This run uses the IHP SG13G2 PDK with a modified .lib file. The gates' delay, capacitance and power values were changed, so the results differ from those of the original IHP SG13G2. The other PDK files (.lef, .gds, wire RC) are unchanged.

--- src/rtl/dispatch_queue.sv ---
// Dispatch stage: FIFO of decoded instructions whose head is operand-resolved
// (CDB / ROB-ready / register file) and issued to the RS or LSB, one per cycle.
module dispatch_queue #(
    parameter int          DEPTH    = 4,
    parameter int          NUM_CDB  = 2,
    parameter int          ROB_ID_W = 4,
    parameter int          OP_W     = 6,
    parameter int          NOP_OP   = 0,
    parameter int          LS_LO    = 11,
    parameter int          LS_HI    = 18,
    parameter logic [31:0] IO_ADDR  = 32'h30000
) (
    input  logic                        clk,
    input  logic                        rst,
    input  logic                        rdy,

    input  logic                        in_valid,
    output logic                        in_ready,
    input  logic [OP_W-1:0]             in_openum,
    input  logic [4:0]                  in_rd,
    input  logic [4:0]                  in_rs1,
    input  logic [4:0]                  in_rs2,
    input  logic [31:0]                 in_imm,
    input  logic [31:0]                 in_pc,

    output logic [4:0]                  rs1_to_reg,
    output logic [4:0]                  rs2_to_reg,
    input  logic [31:0]                 V1_from_reg,
    input  logic [31:0]                 V2_from_reg,
    input  logic [ROB_ID_W-1:0]         Q1_from_reg,
    input  logic [ROB_ID_W-1:0]         Q2_from_reg,

    output logic [ROB_ID_W-1:0]         Q1_to_rob,
    output logic [ROB_ID_W-1:0]         Q2_to_rob,
    input  logic                        Q1_ready_from_rob,
    input  logic                        Q2_ready_from_rob,
    input  logic [31:0]                 ready_data1_from_rob,
    input  logic [31:0]                 ready_data2_from_rob,
    input  logic                        rob_full_from_rob,
    input  logic [ROB_ID_W-1:0]         rob_id_from_rob,

    input  logic                        rs_full,
    input  logic                        lsb_full,

    input  logic [NUM_CDB-1:0]          cdb_valid,
    input  logic [NUM_CDB*ROB_ID_W-1:0] cdb_rob_id,
    input  logic [NUM_CDB*32-1:0]       cdb_result,

    input  logic                        commit_jump_flag_from_rob,

    output logic                        ena_to_rob,
    output logic                        ena_to_reg,
    output logic                        ena_to_rs,
    output logic                        ena_to_lsb,
    output logic [4:0]                  rd_out,
    output logic [OP_W-1:0]             openum_out,
    output logic [31:0]                 V1_out,
    output logic [31:0]                 V2_out,
    output logic [ROB_ID_W-1:0]         Q1_out,
    output logic [ROB_ID_W-1:0]         Q2_out,
    output logic [31:0]                 pc_out,
    output logic [31:0]                 imm_out,
    output logic [ROB_ID_W-1:0]         rob_id_out,
    output logic                        is_io_out
);

    localparam int PTR_W = (DEPTH > 1) ? $clog2(DEPTH) : 1;
    localparam int CNT_W = PTR_W + 1;

    // Lowest-index matching CDB channel wins, then ROB ready data, then the register file.
    function automatic logic [ROB_ID_W+31:0] resolve_src(
        input logic [ROB_ID_W-1:0]         q_reg,
        input logic [31:0]                 v_reg,
        input logic                        rob_rdy,
        input logic [31:0]                 rob_data,
        input logic [NUM_CDB-1:0]          cv,
        input logic [NUM_CDB*ROB_ID_W-1:0] cid,
        input logic [NUM_CDB*32-1:0]       cres
    );
        logic                  hit;
        logic [ROB_ID_W+31:0]  r;
        hit = 1'b0;
        r   = {q_reg, v_reg};
        if (rob_rdy)
            r = {{ROB_ID_W{1'b0}}, rob_data};
        for (int i = 0; i < NUM_CDB; i++) begin
            if (!hit && cv[i] && (q_reg != '0) && (cid[i*ROB_ID_W +: ROB_ID_W] == q_reg)) begin
                hit = 1'b1;
                r   = {{ROB_ID_W{1'b0}}, cres[i*32 +: 32]};
            end
        end
        return r;
    endfunction

    logic [OP_W-1:0]  op_mem_q  [DEPTH];
    logic [4:0]       rd_mem_q  [DEPTH];
    logic [4:0]       rs1_mem_q [DEPTH];
    logic [4:0]       rs2_mem_q [DEPTH];
    logic [31:0]      imm_mem_q [DEPTH];
    logic [31:0]      pc_mem_q  [DEPTH];

    logic [PTR_W-1:0] head_q, head_d, tail_q, tail_d;
    logic [CNT_W-1:0] count_q, count_d;

    logic                ena_q, ena_d, ena_rs_q, ena_rs_d, ena_lsb_q, ena_lsb_d;
    logic [4:0]          rd_q, rd_d;
    logic [OP_W-1:0]     op_q, op_d;
    logic [31:0]         v1_q, v1_d, v2_q, v2_d, pc_q, pc_d, imm_q, imm_d;
    logic [ROB_ID_W-1:0] q1_q, q1_d, q2_q, q2_d, rid_q, rid_d;
    logic                io_q, io_d;

    logic [OP_W-1:0]     head_op;
    logic [31:0]         head_imm;
    logic                flush, not_empty, head_is_ls, head_is_nop, target_full;
    logic                go, issue, pop, push;
    logic [31:0]         v1_res, v2_res;
    logic [ROB_ID_W-1:0] q1_res, q2_res;

    assign head_op     = op_mem_q[head_q];
    assign head_imm    = imm_mem_q[head_q];
    assign rs1_to_reg  = rs1_mem_q[head_q];
    assign rs2_to_reg  = rs2_mem_q[head_q];
    assign Q1_to_rob   = Q1_from_reg;
    assign Q2_to_rob   = Q2_from_reg;

    assign flush       = commit_jump_flag_from_rob;
    assign in_ready    = (count_q < CNT_W'(DEPTH));
    assign not_empty   = (count_q != '0);
    assign head_is_ls  = (head_op >= OP_W'(LS_LO)) && (head_op <= OP_W'(LS_HI));
    assign head_is_nop = (head_op == OP_W'(NOP_OP));
    assign target_full = head_is_ls ? lsb_full : rs_full;
    assign go          = rdy && !flush && not_empty;
    assign issue       = go && !head_is_nop && !rob_full_from_rob && !target_full;
    assign pop         = go && (head_is_nop || issue);
    assign push        = in_valid && in_ready && rdy && !flush;

    assign {q1_res, v1_res} = resolve_src(Q1_from_reg, V1_from_reg, Q1_ready_from_rob,
                                          ready_data1_from_rob, cdb_valid, cdb_rob_id, cdb_result);
    assign {q2_res, v2_res} = resolve_src(Q2_from_reg, V2_from_reg, Q2_ready_from_rob,
                                          ready_data2_from_rob, cdb_valid, cdb_rob_id, cdb_result);

    always_ff @(posedge clk) begin
        if (push) begin
            op_mem_q[tail_q]  <= in_openum;
            rd_mem_q[tail_q]  <= in_rd;
            rs1_mem_q[tail_q] <= in_rs1;
            rs2_mem_q[tail_q] <= in_rs2;
            imm_mem_q[tail_q] <= in_imm;
            pc_mem_q[tail_q]  <= in_pc;
        end
    end

    // Pointer/occupancy update; flush overrides everything including a same-cycle push.
    always_comb begin
        head_d  = head_q;
        tail_d  = tail_q;
        count_d = count_q;
        if (flush) begin
            head_d  = '0;
            tail_d  = '0;
            count_d = '0;
        end else begin
            if (push)
                tail_d = tail_q + 1'b1;
            if (pop)
                head_d = head_q + 1'b1;
            case ({push, pop})
                2'b10:   count_d = count_q + 1'b1;
                2'b01:   count_d = count_q - 1'b1;
                default: count_d = count_q;
            endcase
        end
    end

    always_comb begin
        ena_d     = issue;
        ena_rs_d  = issue && !head_is_ls;
        ena_lsb_d = issue && head_is_ls;
        rd_d      = rd_q;
        op_d      = op_q;
        v1_d      = v1_q;
        v2_d      = v2_q;
        q1_d      = q1_q;
        q2_d      = q2_q;
        pc_d      = pc_q;
        imm_d     = imm_q;
        rid_d     = rid_q;
        io_d      = io_q;
        if (issue) begin
            rd_d  = rd_mem_q[head_q];
            op_d  = head_op;
            v1_d  = v1_res;
            v2_d  = v2_res;
            q1_d  = q1_res;
            q2_d  = q2_res;
            pc_d  = pc_mem_q[head_q];
            imm_d = head_imm;
            rid_d = rob_id_from_rob;
            io_d  = head_is_ls && (q1_res == '0) && ((v1_res + head_imm) == IO_ADDR);
        end
    end

    always_ff @(posedge clk) begin
        if (rst) begin
            head_q    <= '0;
            tail_q    <= '0;
            count_q   <= '0;
            ena_q     <= 1'b0;
            ena_rs_q  <= 1'b0;
            ena_lsb_q <= 1'b0;
            rd_q      <= '0;
            op_q      <= '0;
            v1_q      <= '0;
            v2_q      <= '0;
            q1_q      <= '0;
            q2_q      <= '0;
            pc_q      <= '0;
            imm_q     <= '0;
            rid_q     <= '0;
            io_q      <= 1'b0;
        end else begin
            head_q    <= head_d;
            tail_q    <= tail_d;
            count_q   <= count_d;
            ena_q     <= ena_d;
            ena_rs_q  <= ena_rs_d;
            ena_lsb_q <= ena_lsb_d;
            rd_q      <= rd_d;
            op_q      <= op_d;
            v1_q      <= v1_d;
            v2_q      <= v2_d;
            q1_q      <= q1_d;
            q2_q      <= q2_d;
            pc_q      <= pc_d;
            imm_q     <= imm_d;
            rid_q     <= rid_d;
            io_q      <= io_d;
        end
    end

    assign ena_to_rob = ena_q;
    assign ena_to_reg = ena_q;
    assign ena_to_rs  = ena_rs_q;
    assign ena_to_lsb = ena_lsb_q;
    assign rd_out     = rd_q;
    assign openum_out = op_q;
    assign V1_out     = v1_q;
    assign V2_out     = v2_q;
    assign Q1_out     = q1_q;
    assign Q2_out     = q2_q;
    assign pc_out     = pc_q;
    assign imm_out    = imm_q;
    assign rob_id_out = rid_q;
    assign is_io_out  = io_q;

endmodule

--- config.mk ---
export PLATFORM = ihp-sg13g2
export DESIGN_NAME = dispatch_queue
export DESIGN_NICKNAME = d
export VERILOG_FILES = /design/src/rtl/dispatch_queue.sv
export SDC_FILE = /design/constraint.sdc
export NUM_CORES = 1
export LEC_CHECK = 0
export BUFFER_PORTS_ARGS = -buffer_cell sg13g2_buf_2
export CAP_MARGIN = 10
export CORE_ASPECT_RATIO = 0.9
export CORE_MARGIN = 30
export CORE_UTILIZATION = 40
export DETAILED_ROUTE_END_ITERATION = 8
export GPL_ROUTABILITY_DRIVEN = 0
export LIB_FILES = /design/modified/sg13g2_stdcell_typ_1p20V_25C.lib
export PLACE_DENSITY_LB_ADDON = 0.08
export SETUP_SLACK_MARGIN = 0.2
export SLEW_MARGIN = 20
export SYNTH_ARGS = -nofsm -noshare
export SYNTH_HDL_FRONTEND = slang
export SYNTH_SLANG_ARGS = --single-unit
--- constraint.sdc ---
create_clock -name clk -period 3.1 [get_ports clk]
set_input_delay 0.31 -clock clk [delete_from_list [all_inputs] [get_ports clk]]
set_output_delay 0.31 -clock clk [all_outputs]
set_load 0.05 [all_outputs]
--- ihp-sg13g2_excerpts/config.mk ---
# Some lines of ihp-sg13g2/config.mk
# A value set with ?= is a default, which the design's own settings replace.
export DONT_USE_CELLS += \
sg13g2_lgcp_1 \
sg13g2_sighold \
sg13g2_slgcp_1 \
sg13g2_dfrbp_2
export IO_PLACER_V ?= Metal2
export IO_PLACER_H ?= Metal3
export MIN_ROUTING_LAYER    ?= Metal2
export MAX_ROUTING_LAYER    ?= Metal5
--- ihp-sg13g2_excerpts/tech.lef ---
# Some lines of ihp-sg13g2/lef/sg13g2_tech.lef
LAYER Metal2
  TYPE ROUTING ;
  DIRECTION VERTICAL ;
  PITCH 0.48 ;
  WIDTH 0.20 ;
END Metal2
LAYER Metal3
  TYPE ROUTING ;
  DIRECTION HORIZONTAL ;
  PITCH 0.42 ;
  WIDTH 0.20 ;
END Metal3
LAYER Metal4
  TYPE ROUTING ;
  DIRECTION VERTICAL ;
  PITCH 0.48 ;
  WIDTH 0.20 ;
END Metal4
LAYER Metal5
  TYPE ROUTING ;
  DIRECTION HORIZONTAL ;
  PITCH 0.42 ;
  WIDTH 0.20 ;
END Metal5
# Some lines of ihp-sg13g2/lef/sg13g2_stdcell.lef
SITE CoreSite
  CLASS CORE ;
  SIZE 0.48 BY 3.78 ;
END CoreSite
--- ihp-sg13g2_excerpts/setRC.tcl ---
# Some lines of ihp-sg13g2/setRC.tcl
# kohm/um and pF/um, for estimates until the routed wires are extracted.
set_layer_rc -layer Metal2 -resistance 2.53519E-03 -capacitance 1.69121E-04
set_layer_rc -layer Metal3 -resistance 1.54329E-03 -capacitance 1.82832E-04
set_layer_rc -layer Metal4 -resistance 6.31424E-04 -capacitance 1.66454E-04
set_layer_rc -layer Metal5 -resistance 6.84051E-04 -capacitance 8.57431E-05
set_wire_rc -signal -resistance 2.07259E-03 -capacitance 1.73072E-04
set_wire_rc -clock -resistance 2.48603E-03 -capacitance 1.44812E-04
--- ihp-sg13g2_excerpts/modified/cells.lib ---
/* Modified .lib (not the original IHP SG13G2 values) */
/* Excerpt of the modified library that the flow read. It holds, for a selection of cell families,
   the type with the most total area after synthesis (run 1). Some cells of the worst setup path
   after synthesis (run 1) are included. Some of that path's arcs have their delay table, with only
   the index points near the path's slews and loads. Of an arc's conditions, only those that set its
   delay on the path are kept. Further tables are examples, with their first few index points only.
   Other cells, attributes and tables are omitted. */
/* /design/modified/sg13g2_stdcell_typ_1p20V_25C.lib (modified) */
library (sg13g2_stdcell_typ_1p20V_25C) {
  delay_model : table_lookup;
  capacitive_load_unit (1,pf);
  leakage_power_unit : "1pW";
  time_unit : "1ns";
  voltage_unit : "1V";
  input_threshold_pct_fall : 50;
  input_threshold_pct_rise : 50;
  nom_voltage : 1.2;
  output_threshold_pct_fall : 50;
  output_threshold_pct_rise : 50;
  slew_lower_threshold_pct_fall : 20;
  slew_lower_threshold_pct_rise : 20;
  slew_upper_threshold_pct_fall : 80;
  slew_upper_threshold_pct_rise : 80;
  power_lut_template (POWER_7x7ds1) {
    variable_1 : input_transition_time;
    variable_2 : total_output_net_capacitance;
  }
  lu_table_template (TIMING_DELAY_7x7ds1) {
    variable_1 : input_net_transition;
    variable_2 : total_output_net_capacitance;
  }
  power_lut_template (passive_POWER_7x1ds1) {
    variable_1 : input_transition_time;
  }
  cell (sg13g2_a22oi_1) {
    area : 10.8486;
    cell_leakage_power : 126.367;
    pin (Y) {
      direction : "output";
      function : "!((A1*A2)+(B1*B2))";
      timing () {
        related_pin : "A2";
        timing_sense : negative_unate;
        timing_type : combinational;
        when : "(A1 * B1)";
        cell_fall (TIMING_DELAY_7x7ds1) {
          index_1 ("0.0186, 0.0966");
          index_2 ("0.001, 0.0234, 0.039");
          values ( \
            "0.029997, 0.0888782, 0.128685", \
            "0.0487141, 0.112024, 0.15208" \
          );
        }
      }
      internal_power () {
        related_pin : "B2";
        rise_power (POWER_7x7ds1) {
          index_1 ("0.0186, 0.0966, 0.174");
          index_2 ("0.001, 0.0234");
          values ( \
            "0.00292965, 0.00320629", \
            "0.00262985, 0.00295029", \
            "0.00268918, 0.00292832" \
          );
        }
      }
    }
    pin (A1) {
      direction : "input";
      capacitance : 0.00366226;
    }
    pin (A2) {
      direction : "input";
      capacitance : 0.00365291;
    }
    pin (B1) {
      direction : "input";
      capacitance : 0.00358469;
    }
    pin (B2) {
      direction : "input";
      capacitance : 0.00355816;
    }
  }
  cell (sg13g2_and2_1) {
    area : 9.072;
    cell_leakage_power : 115.592;
    pin (X) {
      direction : "output";
      function : "(A*B)";
      timing () {
        related_pin : "B";
        timing_sense : positive_unate;
        timing_type : combinational;
        cell_rise (TIMING_DELAY_7x7ds1) {
          index_1 ("0.0186, 0.0966");
          index_2 ("0.001, 0.0234");
          values ( \
            "0.0574002, 0.113163", \
            "0.0824434, 0.138845" \
          );
        }
      }
    }
    pin (A) {
      direction : "input";
      capacitance : 0.00259341;
    }
    pin (B) {
      direction : "input";
      capacitance : 0.00258684;
    }
  }
  cell (sg13g2_buf_1) {
    area : 7.2576;
    cell_leakage_power : 68.3965;
    pin (X) {
      direction : "output";
      function : "A";
    }
    pin (A) {
      direction : "input";
      capacitance : 0.00264817;
    }
  }
  cell (sg13g2_buf_2) {
    area : 9.072;
    pin (X) {
      direction : "output";
      function : "A";
      timing () {
        related_pin : "A";
        timing_sense : positive_unate;
        timing_type : combinational;
        cell_rise (TIMING_DELAY_7x7ds1) {
          index_1 ("0.0186, 0.0966");
          index_2 ("0.001, 0.0468");
          values ( \
            "0.0386871, 0.0870794", \
            "0.0645208, 0.113659" \
          );
        }
      }
    }
    pin (A) {
      direction : "input";
      capacitance : 0.00306453;
    }
  }
  cell (sg13g2_dfrbpq_1) {
    area : 48.9888;
    cell_leakage_power : 265.468;
    pin (Q) {
      direction : "output";
      function : "IQ";
      timing () {
        related_pin : "CLK";
        timing_sense : non_unate;
        timing_type : rising_edge;
        cell_rise (TIMING_DELAY_7x7ds1) {
          index_1 ("0.0186, 0.0966");
          index_2 ("0.001, 0.0234");
          values ( \
            "0.14537, 0.206047", \
            "0.180311, 0.241523" \
          );
        }
      }
    }
    pin (CLK) {
      direction : "input";
      capacitance : 0.00227114;
      internal_power () {
        rise_power (passive_POWER_7x1ds1) {
          index_1 ("0.0186, 0.0966");
          values ( \
            "0.0159074, 0.0153511" \
          );
        }
      }
    }
    pin (D) {
      direction : "input";
      capacitance : 0.00116409;
    }
    pin (RESET_B) {
      direction : "input";
      capacitance : 0.00417106;
    }
    ff (IQ,IQN) {
      clear : "RESET_B'";
      clocked_on : "CLK";
      next_state : "D";
    }
  }
  cell (sg13g2_inv_1) {
    area : 5.4432;
    cell_leakage_power : 54.1828;
    pin (Y) {
      direction : "output";
      function : "!(A)";
      timing () {
        related_pin : "A";
        timing_sense : negative_unate;
        timing_type : combinational;
        cell_rise (TIMING_DELAY_7x7ds1) {
          index_1 ("0.0186, 0.0966");
          index_2 ("0.001, 0.0234, 0.039");
          values ( \
            "0.0242663, 0.100178, 0.151202", \
            "0.0470034, 0.150307, 0.203364" \
          );
        }
      }
    }
    pin (A) {
      direction : "input";
      capacitance : 0.00301082;
    }
  }
  cell (sg13g2_mux2_1) {
    area : 18.144;
    cell_leakage_power : 238.949;
    pin (X) {
      direction : "output";
      function : "(!S*A0)+(S*A1)";
      timing () {
        related_pin : "S";
        timing_sense : negative_unate;
        timing_type : combinational;
        when : "(A0 * !A1)";
        cell_fall (TIMING_DELAY_7x7ds1) {
          index_1 ("0.0966, 0.174");
          index_2 ("0.001, 0.0234");
          values ( \
            "0.106635, 0.147558", \
            "0.119825, 0.160675" \
          );
        }
      }
      internal_power () {
        related_pin : "S";
        rise_power (POWER_7x7ds1) {
          index_1 ("0.0186, 0.0966");
          index_2 ("0.001, 0.0234, 0.039");
          values ( \
            "0.0138875, 0.0144698, 0.0145119", \
            "0.0137477, 0.0143005, 0.0143898" \
          );
        }
      }
    }
    pin (A0) {
      direction : "input";
      capacitance : 0.00278055;
    }
    pin (A1) {
      direction : "input";
      capacitance : 0.00288461;
    }
    pin (S) {
      direction : "input";
      capacitance : 0.00505031;
    }
  }
  cell (sg13g2_nand2_1) {
    area : 7.2576;
    cell_leakage_power : 52.8096;
    pin (Y) {
      direction : "output";
      function : "!(A*B)";
    }
    pin (A) {
      direction : "input";
      capacitance : 0.00308795;
    }
    pin (B) {
      direction : "input";
      capacitance : 0.00318659;
    }
  }
  cell (sg13g2_nand4_1) {
    area : 10.8864;
    pin (Y) {
      direction : "output";
      function : "!(A*B*C*D)";
      timing () {
        related_pin : "B";
        timing_sense : negative_unate;
        timing_type : combinational;
        cell_fall (TIMING_DELAY_7x7ds1) {
          index_1 ("0.0186, 0.0966");
          index_2 ("0.001, 0.0234");
          values ( \
            "0.0747844, 0.261658", \
            "0.10196, 0.295286" \
          );
        }
      }
    }
    pin (A) {
      direction : "input";
      capacitance : 0.003072;
    }
    pin (B) {
      direction : "input";
      capacitance : 0.00322106;
    }
    pin (C) {
      direction : "input";
      capacitance : 0.0032411;
    }
    pin (D) {
      direction : "input";
      capacitance : 0.00320929;
    }
  }
  cell (sg13g2_nor2_1) {
    area : 7.2576;
    cell_leakage_power : 44.7787;
    pin (Y) {
      direction : "output";
      function : "!(A+B)";
    }
    pin (A) {
      direction : "input";
      capacitance : 0.00291905;
    }
    pin (B) {
      direction : "input";
      capacitance : 0.0028023;
    }
  }
  cell (sg13g2_nor4_2) {
    area : 21.7728;
    pin (Y) {
      direction : "output";
      function : "!(A+B+C+D)";
      timing () {
        related_pin : "A";
        timing_sense : negative_unate;
        timing_type : combinational;
        cell_rise (TIMING_DELAY_7x7ds1) {
          index_1 ("0.0186, 0.0966");
          index_2 ("0.001, 0.0468");
          values ( \
            "0.104532, 0.362947", \
            "0.12846, 0.387393" \
          );
        }
      }
    }
    pin (A) {
      direction : "input";
      capacitance : 0.00552852;
    }
    pin (B) {
      direction : "input";
      capacitance : 0.00548847;
    }
    pin (C) {
      direction : "input";
      capacitance : 0.00544518;
    }
    pin (D) {
      direction : "input";
      capacitance : 0.00531261;
    }
  }
  cell (sg13g2_o21ai_1) {
    area : 9.072;
    cell_leakage_power : 108.91;
    pin (Y) {
      direction : "output";
      function : "!((A1+A2)*B1)";
      timing () {
        related_pin : "A2";
        timing_sense : negative_unate;
        timing_type : combinational;
        cell_rise (TIMING_DELAY_7x7ds1) {
          index_1 ("0.0186, 0.0966, 0.174");
          index_2 ("0.001, 0.0234");
          values ( \
            "0.0385993, 0.1428", \
            "0.0580123, 0.166315", \
            "0.0716377, 0.189285" \
          );
        }
      }
    }
    pin (A1) {
      direction : "input";
      capacitance : 0.00380985;
    }
    pin (A2) {
      direction : "input";
      capacitance : 0.00377488;
    }
    pin (B1) {
      direction : "input";
      capacitance : 0.00362688;
    }
  }
  cell (sg13g2_or2_1) {
    area : 9.072;
    cell_leakage_power : 62.0433;
    pin (X) {
      direction : "output";
      function : "(A+B)";
      timing () {
        related_pin : "A";
        timing_sense : positive_unate;
        timing_type : combinational;
        cell_rise (TIMING_DELAY_7x7ds1) {
          index_1 ("0.0186, 0.0966");
          index_2 ("0.001, 0.0234, 0.039");
          values ( \
            "0.049039, 0.106437, 0.144223", \
            "0.0813714, 0.139224, 0.177057" \
          );
        }
      }
    }
    pin (A) {
      direction : "input";
      capacitance : 0.00224656;
    }
    pin (B) {
      direction : "input";
      capacitance : 0.00209038;
    }
  }
  cell (sg13g2_tiehi) {
    area : 7.2576;
    cell_leakage_power : 52.8402;
    pin (L_HI) {
      direction : "output";
      function : "1";
    }
  }
  cell (sg13g2_xnor2_1) {
    area : 14.5152;
    cell_leakage_power : 149.971;
    pin (Y) {
      direction : "output";
      function : "!(A^B)";
      timing () {
        related_pin : "A";
        timing_sense : positive_unate;
        timing_type : combinational;
        when : "B";
        cell_rise (TIMING_DELAY_7x7ds1) {
          index_1 ("0.0186, 0.0966");
          index_2 ("0.001, 0.0234");
          values ( \
            "0.0714663, 0.138085", \
            "0.101832, 0.169416" \
          );
        }
      }
      timing () {
        related_pin : "A";
        timing_sense : non_unate;
        timing_type : combinational;
        cell_rise (TIMING_DELAY_7x7ds1) {
          index_1 ("0.0186, 0.0966");
          index_2 ("0.001, 0.0234");
          values ( \
            "0.0533082, 0.182687", \
            "0.080299, 0.214211" \
          );
        }
      }
    }
    pin (A) {
      direction : "input";
      capacitance : 0.00567801;
    }
    pin (B) {
      direction : "input";
      capacitance : 0.00513919;
    }
  }
}
# results with the modified .lib
### Word level (Yosys, flattened, before mapping)

Memory sizes are Yosys's and may differ from the RTL's. A register that Yosys moved wholly into a read port is not among the register bits.
Cells that the tools add are included.

* output and inout port bits: 175
* memories: 6
* RAM bits: 340
* flip-flop bits (word level): 125

* order comparisons: 3
* reduce and logical (&&, ||, !) cells: 39
* multiplexer cells: 20
* $add $sub $neg: 5
* equality and inequality tests: 7

Memory list
* imm_mem_q: words 4, width 32, rd ports 1, clocked after memory_dff 1, write ports 1, RTL line 99 `logic [31:0] imm_mem_q [DEPTH];`
* pc_mem_q: words 4, width 32, rd ports 1, clocked after memory_dff 1, write ports 1, RTL line 100 `logic [31:0] pc_mem_q [DEPTH];`
* op_mem_q: words 4, width 6, rd ports 1, clocked after memory_dff 1, write ports 1, RTL line 95 `logic [OP_W-1:0] op_mem_q [DEPTH];`
* rd_mem_q: words 4, width 5, rd ports 1, clocked after memory_dff 1, write ports 1, RTL line 96 `logic [4:0] rd_mem_q [DEPTH];`
* rs1_mem_q: words 4, width 5, rd ports 1, clocked after memory_dff 1, write ports 1, RTL line 97 `logic [4:0] rs1_mem_q [DEPTH];`
* rs2_mem_q: words 4, width 5, rd ports 1, clocked after memory_dff 1, write ports 1, RTL line 98 `logic [4:0] rs2_mem_q [DEPTH];`

Operators with widths (number)
* 36-bit 2-to-1 mux: 6
* 32-bit adder: 1
* 32-bit by 18-bit == test with 1-bit output (second input constant): 1
* 1-bit logical AND: 24
* 4-bit == test: 4
* 2-bit 2-to-1 mux: 8
* 4-bit nonzero test: 2
* 1-bit zero test: 7
* 6-bit by 4-bit greater-or-equal comparator with 1-bit output (second input constant): 1
* 6-bit by 5-bit less-or-equal comparator with 1-bit output (second input constant): 1
* 6-bit zero test: 1
* 3-bit case mux with 2 select lines: 1
* 1-bit 2-to-1 mux: 5
* 2-bit by 1-bit adder with 2-bit output (second input constant): 2
* 4-bit zero test: 1
* 3-bit by 1-bit adder with 3-bit output (second input constant): 1
* 3-bit less-than comparator (second input constant): 1
* 3-bit nonzero test: 1
* 3-bit by 1-bit subtractor with 3-bit output (second input constant): 1
* 2-bit by 1-bit == test with 1-bit output (second input constant): 1
* 2-bit == test (second input constant): 1
* 2-bit nonzero test: 1
* 2-bit OR reduction: 1
* 1-bit logical OR: 1

### Logic depth before layout (Yosys ltp)

Gate-level depths: netlist (run 1).

* word-level depth: 12
* depth in mapped cells: 24

### Worst setup path before layout (run 1)

Ideal clock, no wire load.

* kind: in2reg
* from: input port Q1_from_reg[0]
* to: register io_q (netlist: is_io_out)
* slack: 0.755 ns
* stages: 21
* setup time: 0.113 ns
* data required time: 2.987 ns
* arrival: 2.233 ns
* path buffers: 6
* cells stage by stage: buf_8 > xnor2_1 > and4_1 > buf_4 > and2_1 > buf_2 > buf_4 > buf_8 > a22oi_1 > buf_4 > xnor2_1 > mux2_1 > nor4_2 > nand4_1 > nor3_2 > nand4_1 > nor4_2 > nand4_1 > nor4_2 > nand3_1 > o21ai_1

* longest elaborated chain between the ends: 12

Ends and longest elaborated chain
* start: declaration: RTL line 30 `input logic [ROB_ID_W-1:0] Q1_from_reg,`
* 4-bit nonzero test: RTL line 87 `if (!hit && cv[i] && (q_reg != '0) && (cid[i*ROB_ID_W +: ROB_ID_W] == q_reg)) begin`
* 1-bit logical AND (2 in series): RTL line 87
* 1-bit 2-to-1 mux: RTL line 87
* 1-bit zero test: RTL line 87
* 1-bit logical AND (3 in series): RTL line 87
* 36-bit 2-to-1 mux *: RTL line 87
* 32-bit adder or 4-bit zero test (tied branches): RTL line 199 `io_d = head_is_ls && (q1_res == '0) && ((v1_res + head_imm) == IO_ADDR);`
* 32-bit by 18-bit == test with 1-bit output or 1-bit logical AND (tied branches): RTL line 199
* 1-bit logical AND *: RTL line 199
* end signal: assignment: RTL line 237 `io_q <= io_d;`
* end: declaration: RTL line 110 `logic io_q, io_d;`

Every way passes the cells marked *; elsewhere a longest branch is shown, timed or not.
A chain may end at the register's enable or synchronous reset.

### Worst setup path in the final report (run 1)

* from: input port Q1_from_reg[1]
* to: register io_q (netlist: is_io_out)

The elaborated chain is that of the path after synthesis.

### Use of the excerpt's cells after synthesis (run 1)

Cells by type
* dfrbpq_1: number 504, area of all instances 24690.4 um^2
* mux2_1: number 370, area of all instances 6713.3 um^2
* a22oi_1: number 166, area of all instances 1800.9 um^2
* buf_1: number 166, area of all instances 1204.8 um^2
* o21ai_1: number 115, area of all instances 1043.3 um^2
* inv_1: number 149, area of all instances 811.0 um^2
* nand2_1: number 109, area of all instances 791.1 um^2
* nor2_1: number 105, area of all instances 762.0 um^2
* xnor2_1: number 39, area of all instances 566.1 um^2
* buf_2: number 39, area of all instances 353.8 um^2
* and2_1: number 23, area of all instances 208.7 um^2
* nand4_1: number 15, area of all instances 163.3 um^2
* or2_1: number 14, area of all instances 127.0 um^2
* nor4_2: number 4, area of all instances 87.1 um^2
* tiehi: number 1, area of all instances 7.3 um^2
* types not in the excerpt (21): number 542, area of all instances 8066.8 um^2
* all cells: number 2361, area of all instances 47396.7 um^2

### Cell delays on the worst setup path before layout (run 1)

Ideal clock, no wire load.

* kind: in2reg
* input arrival: 0.3100 ns

Arcs
* buf_8: arc A to X, edge in and out rise to rise, slew at the input 0.0000 ns, output load 0.0202 pF, cell delay 0.0375 ns, output arrival 0.3475 ns
* xnor2_1: arc A to Y, edge in and out rise to rise, slew at the input 0.0157 ns, output load 0.0026 pF, cell delay 0.0751 ns, output arrival 0.4226 ns
* and4_1: arc D to X, edge in and out rise to rise, slew at the input 0.0507 ns, output load 0.0045 pF, cell delay 0.1330 ns, output arrival 0.5556 ns
* buf_4: arc A to X, edge in and out rise to rise, slew at the input 0.0363 ns, output load 0.0203 pF, cell delay 0.0663 ns, output arrival 0.6219 ns
* and2_1: arc B to X, edge in and out rise to rise, slew at the input 0.0263 ns, output load 0.0031 pF, cell delay 0.0651 ns, output arrival 0.6870 ns
* buf_2: arc A to X, edge in and out rise to rise, slew at the input 0.0221 ns, output load 0.0157 pF, cell delay 0.0553 ns, output arrival 0.7424 ns
* buf_4: arc A to X, edge in and out rise to rise, slew at the input 0.0300 ns, output load 0.0435 pF, cell delay 0.0771 ns, output arrival 0.8195 ns
* buf_8: arc A to X, edge in and out rise to rise, slew at the input 0.0412 ns, output load 0.0358 pF, cell delay 0.0556 ns, output arrival 0.8750 ns
* a22oi_1: arc A2 to Y, edge in and out rise to fall, slew at the input 0.0222 ns, output load 0.0042 pF, cell delay 0.0392 ns, output arrival 0.9142 ns
* buf_4: arc A to X, edge in and out fall to fall, slew at the input 0.0353 ns, output load 0.0148 pF, cell delay 0.0552 ns, output arrival 0.9694 ns
* xnor2_1: arc A to Y, edge in and out fall to rise, slew at the input 0.0186 ns, output load 0.0146 pF, cell delay 0.1318 ns, output arrival 1.1012 ns
* mux2_1: arc S to X, edge in and out rise to fall, slew at the input 0.1510 ns, output load 0.0056 pF, cell delay 0.1243 ns, output arrival 1.2255 ns
* nor4_2: arc A to Y, edge in and out fall to rise, slew at the input 0.0266 ns, output load 0.0033 pF, cell delay 0.1201 ns, output arrival 1.3456 ns
* nand4_1: arc B to Y, edge in and out rise to fall, slew at the input 0.0864 ns, output load 0.0052 pF, cell delay 0.1344 ns, output arrival 1.4800 ns
* nor3_2: arc C to Y, edge in and out fall to rise, slew at the input 0.1067 ns, output load 0.0034 pF, cell delay 0.0775 ns, output arrival 1.5575 ns
* nand4_1: arc C to Y, edge in and out rise to fall, slew at the input 0.0675 ns, output load 0.0054 pF, cell delay 0.1374 ns, output arrival 1.6950 ns
* nor4_2: arc C to Y, edge in and out fall to rise, slew at the input 0.1049 ns, output load 0.0033 pF, cell delay 0.1231 ns, output arrival 1.8181 ns
* nand4_1: arc B to Y, edge in and out rise to fall, slew at the input 0.0917 ns, output load 0.0054 pF, cell delay 0.1383 ns, output arrival 1.9564 ns
* nor4_2: arc C to Y, edge in and out fall to rise, slew at the input 0.1083 ns, output load 0.0033 pF, cell delay 0.1238 ns, output arrival 2.0802 ns
* nand3_1: arc C to Y, edge in and out rise to fall, slew at the input 0.0921 ns, output load 0.0036 pF, cell delay 0.1024 ns, output arrival 2.1826 ns
* o21ai_1: arc A2 to Y, edge in and out fall to rise, slew at the input 0.0618 ns, output load 0.0012 pF, cell delay 0.0501 ns, output arrival 2.2327 ns

* arrival: 2.2327 ns
* data required time: 2.9874 ns
* slack: 0.7548 ns

# results with the modified .lib
==> results of run 1 <==
==> logic make-up after synthesis <==
kind of cell | count (synthesis) | synth area share
DFF | 504 | 0.5209
other | 1 | 0.0001531
xor gates and xnor gates | 48 | 0.01470
and+or+nand+nor | 481 | 0.08858
muxes | 454 | 0.2092
buffers and inverters | 388 | 0.06251
AOI/OAI and AO/OA | 485 | 0.1040
==> what timing repair did <==
action	4_1_cts	5_1_grt
hold buffers	0	0
hold endpoints to repair	0	0
setup endpoints to repair	1	1
setup buffers	0	2
gates resized for setup	1	4
pin swaps	0	0
==> cells in the mapped netlist, types with 15 or more instances <==
| library cell | count |
|---|---|
| nand4_1 | 15 |
| o21ai_1 | 115 |
| and2_1 | 23 |
| nor2_1 | 105 |
| a21o_1 | 19 |
| mux2_1 | 370 |
| nand3_1 | 23 |
| a22oi_1 | 166 |
| inv_1 | 149 |
| buf_4 | 23 |
| xnor2_1 | 39 |
| a21oi_1 | 155 |
| nor2b_1 | 72 |
| nand2b_1 | 27 |
| nor3_1 | 50 |
| mux4_1 | 84 |
| buf_2 | 39 |
| dfrbpq_1 | 504 |
| nand2_1 | 109 |
| buf_1 | 166 |
| a221oi_1 | 28 |
==> layout make-up <==
| type | instances | area [um^2] | share of cell area |
|---|---|---|---|
| Multi-Input combinational cell | 1468 | 19750 | 0.3363 |
| Timing Repair Buffer | 712 | 6154 | 0.1048 |
| Clock buffer | 81 | 3674 | 0.06254 |
| Tie cell | 504 | 3658 | 0.06227 |
| Inverter | 149 | 812.9 | 0.01384 |
| Sequential cell | 504 | 24690 | 0.4203 |
==> worst paths after layout <==
path	slack (ns)	endpoint	depth (start not counted)
worst min register to register	0.25	pc_mem_q[0][23]	1
worst min-delay path	0.18	ena_to_lsb	2
worst max register to register	0.50	is_io_out	14
worst max-delay path	0.37	is_io_out	18
==> power by group <==
group | switching [W] | total [W] | internal (W)
registers | 0.000121 | 0.0135 | 0.0134
logic | 0.00114 | 0.00238 | 0.00124
clock network | 0.00198 | 0.00575 | 0.00376
==> stage by stage <==
step | power [W] | area, um^2 | cells | setup slack (ns)
floorplan | 0.01538 | 51050 | 2864 | 0.7548
global placement | 0.01592 | 55040 | 3335 | 0.1370
detailed placement | 0.01595 | 55040 | 3335 | 0.1100
CTS | 0.02173 | 58720 | 3416 | 0.3091
global route | 0.02220 | 58740 | 3418 | 0.2315
finish | 0.02167 | 58740 | 3418 | 0.3742
==> layout by cell type, fill, tap and decap left out, drive strengths merged, types with 9 or more instances in the layout <==
cell      n
buf     793
tiehi   504
dfrbpq  504
mux2    370
a22oi   166
a21oi   157
inv     149
o21ai   115
nand2   111
nor2    106
mux4     84
nor2b    72
nor3     53
xnor2    39
a221oi   28
nand2b   27
and2     23
nand3    23
a21o     19
nand4    15
or2      14
nor4     11
and3     10
xor2      9
==> routing by layer <==
layer | wire length (um) | track usage | vias up
Metal3 | 55410 | 0.1562 | 453
Metal5 | 16 | 0 | -
Metal4 | 2929 | 0.001846 | 6
Metal2 | 63920 | 0.2283 | 9492
Metal1 | - | - | 10470
==> worst max-delay path: cells and delay by family <==
family,cells,cell delay [ns]
AO/OA/AOI/OAI,3,0.30
AND/OR/NAND/NOR,10,1.58
XOR/XNOR,2,0.27
buffers and inverters,3,0.34
==> results.md, run 1 <==
* Status: complete, but fails checks
* Violated checks: max-fanout violations
* Largest net degree at the start of global routing at 17
* Min-delay worst type: in -> reg
* Avg Cell Area, Syn at 20.08 um^2
* N_diodes at 0
* Die Area at 0.1635 mm^2
* RSZ-0062 raised after global routing: false
* CTS Buf Count at 80
* Detail-routed net length per standard cell at 35.78 um
* VDD IR max at 6221 uV
* Hold_sp: lsb_full
* Biggest regs: imm_mem_q: 128 flops, pc_mem_q: 128 flops
* Worst setup EP type: flop
* Final Core Density at 0.4986
* Lkg Pwr at 3495 nW
* Clock transition at path regs at 0.02 ns
* Post-synth top area cell: dfrbpq_1
* Clk buf depth at 3
* Slew HR at 0.6330
* Total core area at 0.1178 mm^2
* Worst Setup SP: Q1_from_reg[1]
* Clk Latency, worst-skew pair at 0.24 ns
* Crit-path max cell delay at 0.26 ns
* Syn Inst Count at 2361
* Clk_skew at 0.01554 ns
* Syn. warnings at 1
* Final wirelength at 122.3 mm
* Vias in the first global route at 21394
* Vias at 20421
* DRC at 0
* Number of routed nets with antenna violations at 0
* Final setup TNS at 0 ns
* Hold_ws at 0.1815 ns
* Fin. Hold Viols at 0
* Top-area cell type share of the netlist area at 0.5209
* Max-fanout violation count at 1
* Pwr dens at 368.8 mW/mm^2
* Grt total ovfl at 0
* Fmax at 0.3669 GHz
* # rows at 86
* TritonRoute pass-1 iters at 5
* CP Launch Type: primary input
* N_taps at 0
* CTS root buf: buf_16
* Fill cells at 6696
* Crit-path cells: buf_2 -> xnor2_1 -> and4_1 -> buf_1 -> buf_1 -> a22oi_1 -> a22oi_1 -> xnor2_1 -> nand4_1 -> nand3_1 -> nand3_1 -> nor3_2 -> nand4_1 -> nor4_2 -> nand4_1 -> nor4_2 -> nand3_1 -> o21ai_1
* Final setup viols at 0
* Max-Cap Viols at 0
* CTS Sinks at 504
* Critical path peak fanout at 8
* # port buffers at 483
* Slowest CP cell: and4_1
* Period utilisation layout at 0.8793
* H-tree depth at 4
* First-pass GRT wire length at 173.6 mm
* Sequential fraction of the synthesis area at 0.5209
* Top_reg_cell synth: dfrbpq_1
* Initial antenna violation count at 1
* Initial DRC count at 1039
* Ratio of cells with drive above 1 in the final layout at 0.1773
* Synth cell types at 36
* I/O pins at 484
* Post-Syn Area at 0.04740 mm^2
* Synthesis-stage register bit count at 504
* DIE WIDTH at 422.9 um
* Final Max Tran Viols at 0
* Worst path required time at 3.21 ns
* Fin crit period at 2.726 ns
* TritonCTS clock tree: built
* Worst-margin pin slew at 0.9201 ns
* Synth top area cells: dfrbpq_1 52%, mux2_1 14%, mux4_1 6.8%
* All-Layer GR Usage at 0.09486
* Dpl hpwl at 100.7 mm
* Initial Util at 0.4024
* Vias per std cell at 5.975
* Worst path arrival time at 2.83 ns
* Die extent in y at 386.6 um
* Final Net Count at 3728
* Layout area overhead at 23.93%
* Kind of critical path: in -> reg
Power figures use the tool's default switching activity.
==> run 2: changes to the inputs <==
--- a/config.mk
+++ b/config.mk
@@ -7,13 +7,14 @@
 export LEC_CHECK = 0
 export BUFFER_PORTS_ARGS = -buffer_cell sg13g2_buf_2
 export CAP_MARGIN = 10
-export CORE_ASPECT_RATIO = 0.9
+export CORE_ASPECT_RATIO = 2
 export CORE_MARGIN = 30
 export CORE_UTILIZATION = 40
 export DETAILED_ROUTE_END_ITERATION = 8
 export GPL_ROUTABILITY_DRIVEN = 0
 export LIB_FILES = /design/modified/sg13g2_stdcell_typ_1p20V_25C.lib
 export PLACE_DENSITY_LB_ADDON = 0.08
+export RECOVER_POWER = 100
 export SETUP_SLACK_MARGIN = 0.2
 export SLEW_MARGIN = 20
 export SYNTH_ARGS = -nofsm -noshare
==> constraint.sdc (replaced) <==
create_clock -name clk -period 3.1 [get_ports clk]
set_input_delay 0.155 -clock clk [delete_from_list [all_inputs] [get_ports clk]]
set_output_delay 0.155 -clock clk [all_outputs]
set_load 0.05 [all_outputs]
# results with the modified .lib
==> run 2 against run 1 <==
Against the previous run: the run still ends with max-fanout violations unresolved; via count rose by 2.6%; setup slack got worse by 0.024 ns; die area rose by 1.5%; core utilization rose by 0.70 points; final area rose by 1.2%; sequential power barely moved; final cell count rose by 2.0%; fmax fell by 0.86%; hold slack got worse by 0.10 ns; routed wire length rose by 4.7%; total power rose by 0.49%; critical endpoint unchanged; largest power group unchanged.
==> results.md, run 2 (synthesis gave the netlist of run 1 again) <==
* Setup bufs post-CTS at 0 (unchanged)
* Final Max Tran Viols at 0 (unchanged)
* Final setup viols at 0 (unchanged)
* TritonCTS clock tree: built
* Slew HR at 0.5943 (-0.03875)
* Slowest CP cell: dfrbpq_1
* Critical path's most frequent cell: o21ai_1
* Number of routed nets with antenna violations at 0 (unchanged)
* All-Layer GR Usage at 0.09896 (+0.004100)
* # port buffers at 483 (unchanged)
* Clk buf depth at 3 (unchanged)
* Vias in the first global route at 21599 (+0.96%)
* Worst setup EP type: flop
* DIE WIDTH at 303.4 um (-28%)
* RSZ-0062 raised after global routing: false
* Detail-routed net length per standard cell at 36.74 um (+2.7%)
* Worst-margin pin slew at 1.017 ns (+0.09717 ns)
* GR Util Metal3 at 0.1587 (+0.002477)
* Dpl hpwl at 107.0 mm (+6.3%)
* Clk Latency, worst-skew pair at 0.22 ns (-0.02 ns)
* Crit-path max cell delay at 0.37 ns (+0.11 ns)
* Final setup TNS at 0 ns (unchanged)
* Layout area overhead at 25.35%
* R2r worst-path depth at 16 (+2)
* Biggest regs: imm_mem_q: 128 flops, pc_mem_q: 128 flops
* Period utilisation layout at 0.8869 (+0.007603)
* Register-to-Register Setup Slack at 0.35 ns (-0.15 ns)
* Initial antenna violation count at 1 (unchanged)
* Initial DRC count at 1186 (+14%)
* GR Util Metal2 at 0.2413 (+0.01298)
* CTS root buf: buf_16
* VDD IR max at 6476 uV (+4.1%)
* Max-Cap Viols at 0 (unchanged)
* Die Area at 0.1659 mm^2 (+1.5%)
* Final wirelength at 128.0 mm (+4.7%)
* R2r endpoint: is_io_out
* Crit. path cell count at 16 (-2)
* Hold_sp: in_pc[15]
* Worst path required time at 3.21 ns (about the same)
* Ratio of cells with drive above 1 in the final layout at 0.1195 (-0.05783)
* Metal4 Track Usage GR at 0.004896 (+0.003049)
* Clk_skew at 0.01146 ns (-0.004079 ns)
* Lkg Pwr at 3440 nW (-1.6%)
* Worst path arrival time at 2.86 ns (+0.03 ns)
* Violated checks: max-fanout violations
* Grt total ovfl at 0 (unchanged)
* Initial Util at 0.4034 (+0.001006)
* Kind of critical path: reg -> reg
* N_taps at 0 (unchanged)
* Pwr dens at 366.4 mW/mm^2 (-0.65%)
* Fin crit period at 2.749 ns (+0.02357 ns)
* CTS Sinks at 504 (unchanged)
* Crit-path cells: buf_4 -> buf_1 -> buf_8 -> buf_1 -> mux4_1 -> inv_1 -> xnor2_1 -> nor2b_1 -> nand3_1 -> o21ai_1 -> or3_1 -> nand4_1 -> and3_1 -> o21ai_1 -> nand3_1 -> o21ai_1
* Most Crowded Layer GR: Metal2
* Commonest cells after routing, fill and taps aside: 504 x dfrbpq_1, 504 x tiehi, 389 x buf_1
* Critical path capture point: is_io_out
* # rows at 128 (+49%)
* CTS Buf Count at 80 (unchanged)
* Min-delay worst type: in -> reg
* Power after layout at 0.02177 W (+0.49%)
* First-pass GRT wire length at 181.6 mm (+4.6%)
* I/O pins at 484 (unchanged)
* Buf/Inv on CP at 5 (+2)
* H-tree depth at 4 (unchanged)
* DRC at 0 (unchanged)
* Clock transition at path regs at 0.02 ns (about the same)
* Kind of cell adding the most delay to the critical path: simple AND/OR/NAND/NOR gates
* Max-fanout violation count at 1 (unchanged)
* Status: complete, but fails checks
* TritonRoute pass-1 iters at 5 (unchanged)
* Die extent in y at 546.8 um (+41%)
* Vias per std cell at 6.011 (+0.60%)
* Critical path peak fanout at 8 (unchanged)
* Fmax at 0.3637 GHz (-0.86%)
* Fin. Hold Viols at 0 (unchanged)
* Final Net Count at 3792 (+1.7%)
* Vias at 20947 (+2.6%)
* CP Launch Type: flop
* Total core area at 0.1175 mm^2 (-0.25%)
* Largest net degree at the start of global routing at 17 (unchanged)
run 2: layout make-up:
| class | count | area (um^2) |
|---|---|---|
| Fill cell | 6664 | 58090 |
| Sequential cell | 504 | 24690 |
| Multi-Input combinational cell | 1468 | 19740 |
| Timing Repair Buffer | 776 | 6829 |
| Clock buffer | 81 | 3674 |
| Tie cell | 504 | 3658 |
| Inverter | 149 | 811.0 |
| Antenna cell | 3 | 16.33 |
run 2: repair_timing:
item,CTS,global route
endpoints found under the setup margin,0,1
resized for setup,0,1
hold buffers,43,21
hold endpoints to repair,119,61
run 2: per-layer routing:
metal / routed length [um] / up-vias
Metal1: - / 10612
Metal2: 65320 / 9754
Metal3: 57790 / 574
Metal4: 4876 / 7
Metal5: 60 / -
run 2: power breakdown:
| group | switching, W | internal (W) |
|---|---|---|
| Clock | 0.00198 | 0.00377 |
| Sequential | 0.000130 | 0.0134 |
| Combinational | 0.00120 | 0.00128 |
run 2: per-stage QoR:
stage / hold slack (ns) / instances / util / setup WS [ns] / instance area [um^2]
finish: 0.07861 / 3485 / 0.5057 / 0.3506 / 59420
global route: 0.0001115 / 3485 / 0.5057 / 0.1625 / 59420
CTS: 0.001014 / 3461 / 0.5057 / 0.4301 / 59430
detailed placement: 0.2501 / 3337 / 0.4685 / 0.3068 / 55050
global placement: 0.2489 / 3337 / 0.4685 / 0.2894 / 55050
floorplan: 0.2088 / 2864 / - / 0.9098 / 51050
run 2: worst min path at each step:
stage | end | slack, ns | cells past startpoint
2_1_floorplan | ena_to_lsb | 0.21 | 1
5_1_grt | op_mem_q[3][2] | 0.0001 | 2
3_5_place_dp | imm_mem_q[0][24] | 0.25 | 1
3_3_place_gp | pc_mem_q[1][18] | 0.25 | 1
6_report | pc_mem_q[2][15] | 0.08 | 2
4_1_cts | pc_mem_q[0][14] | 0.001 | 2
==> run 3: changes to the inputs <==
--- a/config.mk
+++ b/config.mk
@@ -5,6 +5,7 @@
 export SDC_FILE = /design/constraint.sdc
 export NUM_CORES = 1
 export LEC_CHECK = 0
+export ABC_AREA = 1
 export BUFFER_PORTS_ARGS = -buffer_cell sg13g2_buf_2
 export CAP_MARGIN = 10
 export CORE_ASPECT_RATIO = 2
# results with the modified .lib
==> run 3 against run 2 <==
Against the previous run: the flow still finishes with violations (max-fanout violations); final cell count up 22%; critical path type is now in -> reg; combinational power down 25%; register-to-register slack better by 0.08 ns; sequential power is essentially flat; core utilization hardly changed; via count increased by 12%; non-clock buffer count is 13 higher.
==> results.md, run 3 <==
* Sequential fraction of the synthesis area at 0.5296 (+0.008634)
* Final setup viols at 0 (unchanged)
* Top-area cell type share of the netlist area at 0.5296 (+0.008634)
* Hold_sp: cdb_result[5]
* Post-Syn Area at 0.04663 mm^2 (-1.6%)
* Vias in the first global route at 23657 (+9.5%)
* Worst-margin pin slew at 0.6580 ns (-0.3593 ns)
* N_diodes at 0 (-3)
* Period utilisation layout at 0.8717 (-0.01524)
* Lkg Pwr at 3273 nW (-4.9%)
* Synthesis-stage register bit count at 504 (unchanged)
* Avg Cell Area, Syn at 15.02 um^2 (-25%)
* Initial antenna violation count at 0 (-1)
* Commonest non-fill, non-tap cell in the layout: a21oi_1
* Dpl hpwl at 102.0 mm (-4.6%)
* Worst path required time at 3.21 ns (about the same)
* Max-Cap Viols at 0 (unchanged)
* DRC at 0 (unchanged)
* Final Max Tran Viols at 0 (unchanged)
* Area taken by multi-input logic gates at 0.01854 mm^2 (-6.1%)
* Initial DRC count at 1165 (-1.8%)
* Final Net Count at 4562 (+20%)
* Placed Area at 0.05500 mm^2 (about the same)
* Fmax at 0.3701 GHz (+1.7%)
* Seq. cell area at 0.02469 mm^2 (about the same)
* Die Area at 0.1636 mm^2 (-1.4%)
* TritonCTS clock tree: built
* Most common cell in the synthesized netlist: a21oi_1
* Fin. Hold Viols at 0 (unchanged)
* CTS Sinks at 504 (unchanged)
* Kind of critical path: in -> reg
* Status: complete, but fails checks
* Vias per std cell at 5.525 (-8.1%)
* RSZ-0062 raised after global routing: false
* Slew HR at 0.7376 (+0.1433)
* Top_reg_cell synth: dfrbpq_1
* Clock transition at path regs at 0.02 ns (about the same)
* Ratio of cells with drive above 1 in the final layout at 0.1162 (-0.003291)
* Synth cell types at 36 (unchanged)
* Clk Latency, worst-skew pair at 0.23 ns (about the same)
* Initial Util at 0.4031 (about the same)
* Synth top area cells: dfrbpq_1 53%, a21oi_1 12%, nor2_1 7.5%
* Violated checks: max-fanout violations
* R2r worst-path depth at 32 (+16)
* Commonest cells after routing, fill and taps aside: 615 x a21oi_1, 504 x tiehi, 503 x dfrbpq_1
* Fill cells at 7038 (+5.6%)
* Min-delay worst type: in -> reg
* Clk_skew at 0.01021 ns (-0.001242 ns)
* Slowest CP cell: nor2_2
* Fin crit period at 2.702 ns (-0.04726 ns)
* Max-fanout violation count at 1 (unchanged)
* N_taps at 0 (unchanged)
* Total core area at 0.1157 mm^2 (-1.6%)
* Commonest cells in the synthesized netlist: 618 x a21oi_1, 504 x dfrbpq_1, 485 x nor2_1, 375 x nand2_1, 279 x inv_1
* Grt total ovfl at 0 (unchanged)
* Pwr dens at 361.6 mW/mm^2 (-1.3%)
* # rows at 127 (-0.78%)
* I/O pins at 484 (unchanged)
* Crit-path max cell delay at 0.19 ns (-0.18 ns)
* First-pass GRT wire length at 176.1 mm (-3.0%)
* Final wirelength at 121.8 mm (-4.9%)
* Hold Path End: V2_out[5]
* CTS root buf: buf_16
* Worst setup EP type: flop
* Worst path arrival time at 2.82 ns (-0.04 ns)
* Register-to-Register Setup Slack at 0.43 ns (+0.08 ns)
* DIE WIDTH at 301.4 um (-0.66%)
* Die extent in y at 542.8 um (-0.73%)
* Kind of cell adding the most delay to the critical path: simple AND/OR/NAND/NOR gates
* Syn. warnings at 1 (unchanged)
* Post-synth top area cell: dfrbpq_1
* Buf/Inv on CP at 3 (-2)
* Critical path peak fanout at 8 (unchanged)
* H-tree depth at 4 (unchanged)
* VDD IR max at 9006 uV (+39%)
* TritonRoute pass-1 iters at 4 (-1)
* CP Launch Type: primary input
* CTS Buf Count at 80 (unchanged)
* R2r endpoint: is_io_out
* Syn Inst Count at 3104 (+31%)
* # port buffers at 483 (unchanged)
* All-Layer GR Usage at 0.09492 (-0.004045)
* Final setup TNS at 0 ns (unchanged)
* Largest net degree at the start of global routing at 17 (unchanged)
* Vias at 23491 (+12%)
* Layout area overhead at 25.55%
* Cell depth of the worst min-delay path at 3 (+1)
* Biggest regs: imm_mem_q: 128 flops, pc_mem_q: 128 flops
* Detail-routed net length per standard cell at 28.65 um (-22%)
* Clk buf depth at 3 (unchanged)
* Number of routed nets with antenna violations at 0 (unchanged)
* Final Cell Area at 0.05854 mm^2 (-1.5%)
## run 3: cell types whose count changed after synthesis, moves of 33 or more
cell,delta
nand2_1,+266
a21o_1,+36
nor2_1,+380
buf_1,+33
o21ai_1,+94
mux4_1,-84
inv_1,+130
mux2_1,-348
a22oi_1,-101
a21oi_1,+463
## run 3: layout make-up
class	instances	area share
Tie cell	504	0.06249
Sequential cell	504	0.4218
Clock buffer	81	0.06277
Timing Repair Buffer	789	0.1084
Inverter	289	0.02771
Multi-Input combinational cell	2085	0.3168
## run 3: logic make-up (layout without fill, tap and decap cells)
group,Yosys count,in the layout,share of synthesized area
AOI/OAI and AO/OA,1009,1009,0.2103
xor gates and xnor gates,15,15,0.004670
buffers and inverters,514,1159,0.07410
DFF,504,504,0.5296
muxes,22,22,0.008561
other,1,504,0.0001557
and+or+nand+nor,1039,1039,0.1726
## run 3: per-layer routing
metal / up-vias / wire (um) / GRT usage / share of wire
Metal4: 0 / 2096 / 0.00007756 / 0.017
Metal1: 12433 / - / - / -
Metal3: 310 / 56090 / 0.1533 / 0.46
Metal5: - / 0 / 0 / 0
Metal2: 10748 / 63640 / 0.2333 / 0.52
## run 3: through the flow
step	utilization	hold slack [ns]	setup WS, ns	power [W]	std cells
floorplan	-	0.2498	0.7340	0.01491	3607
detailed placement	0.4755	0.2509	0.07687	0.01546	4158
finish	0.5061	0.1054	0.3979	0.02117	4252
global route	0.5061	0.02076	0.1207	0.02170	4252
CTS	0.5075	0.0002785	0.2289	0.02123	4240
global placement	0.4755	0.2503	0.1471	0.01545	4158
## run 3: worst min-delay path, cell delays in order
cell and delay (ns):
buf_2 0.04, a221oi_1 0.07, o21ai_1 0.03
## run 3: how the worst max path moves through the flow
stage                   start         to  cells after the start
2_1_floorplan  Q1_from_reg[2]  is_io_out                     36
3_3_place_gp   Q1_from_reg[3]  is_io_out                     31
3_5_place_dp   Q1_from_reg[3]  is_io_out                     30
4_1_cts                  flop  is_io_out                     32
5_1_grt                  flop  is_io_out                     32
6_report       Q1_from_reg[3]  is_io_out                     33
## run 3: where the power goes
part	internal (W)	switching, W	total [W]
Sequential	0.0134	0.000146	0.0136
Clock	0.00377	0.00198	0.00575
Combinational	0.000823	0.00104	0.00186
## run 3: timing repair
item,in CTS,in global routing
pin swaps,0,11
endpoints found under the hold margin,1,2
setup buffers,0,10
resized for setup,1,31
endpoints found under the setup margin,1,1
hold buffers,1,2
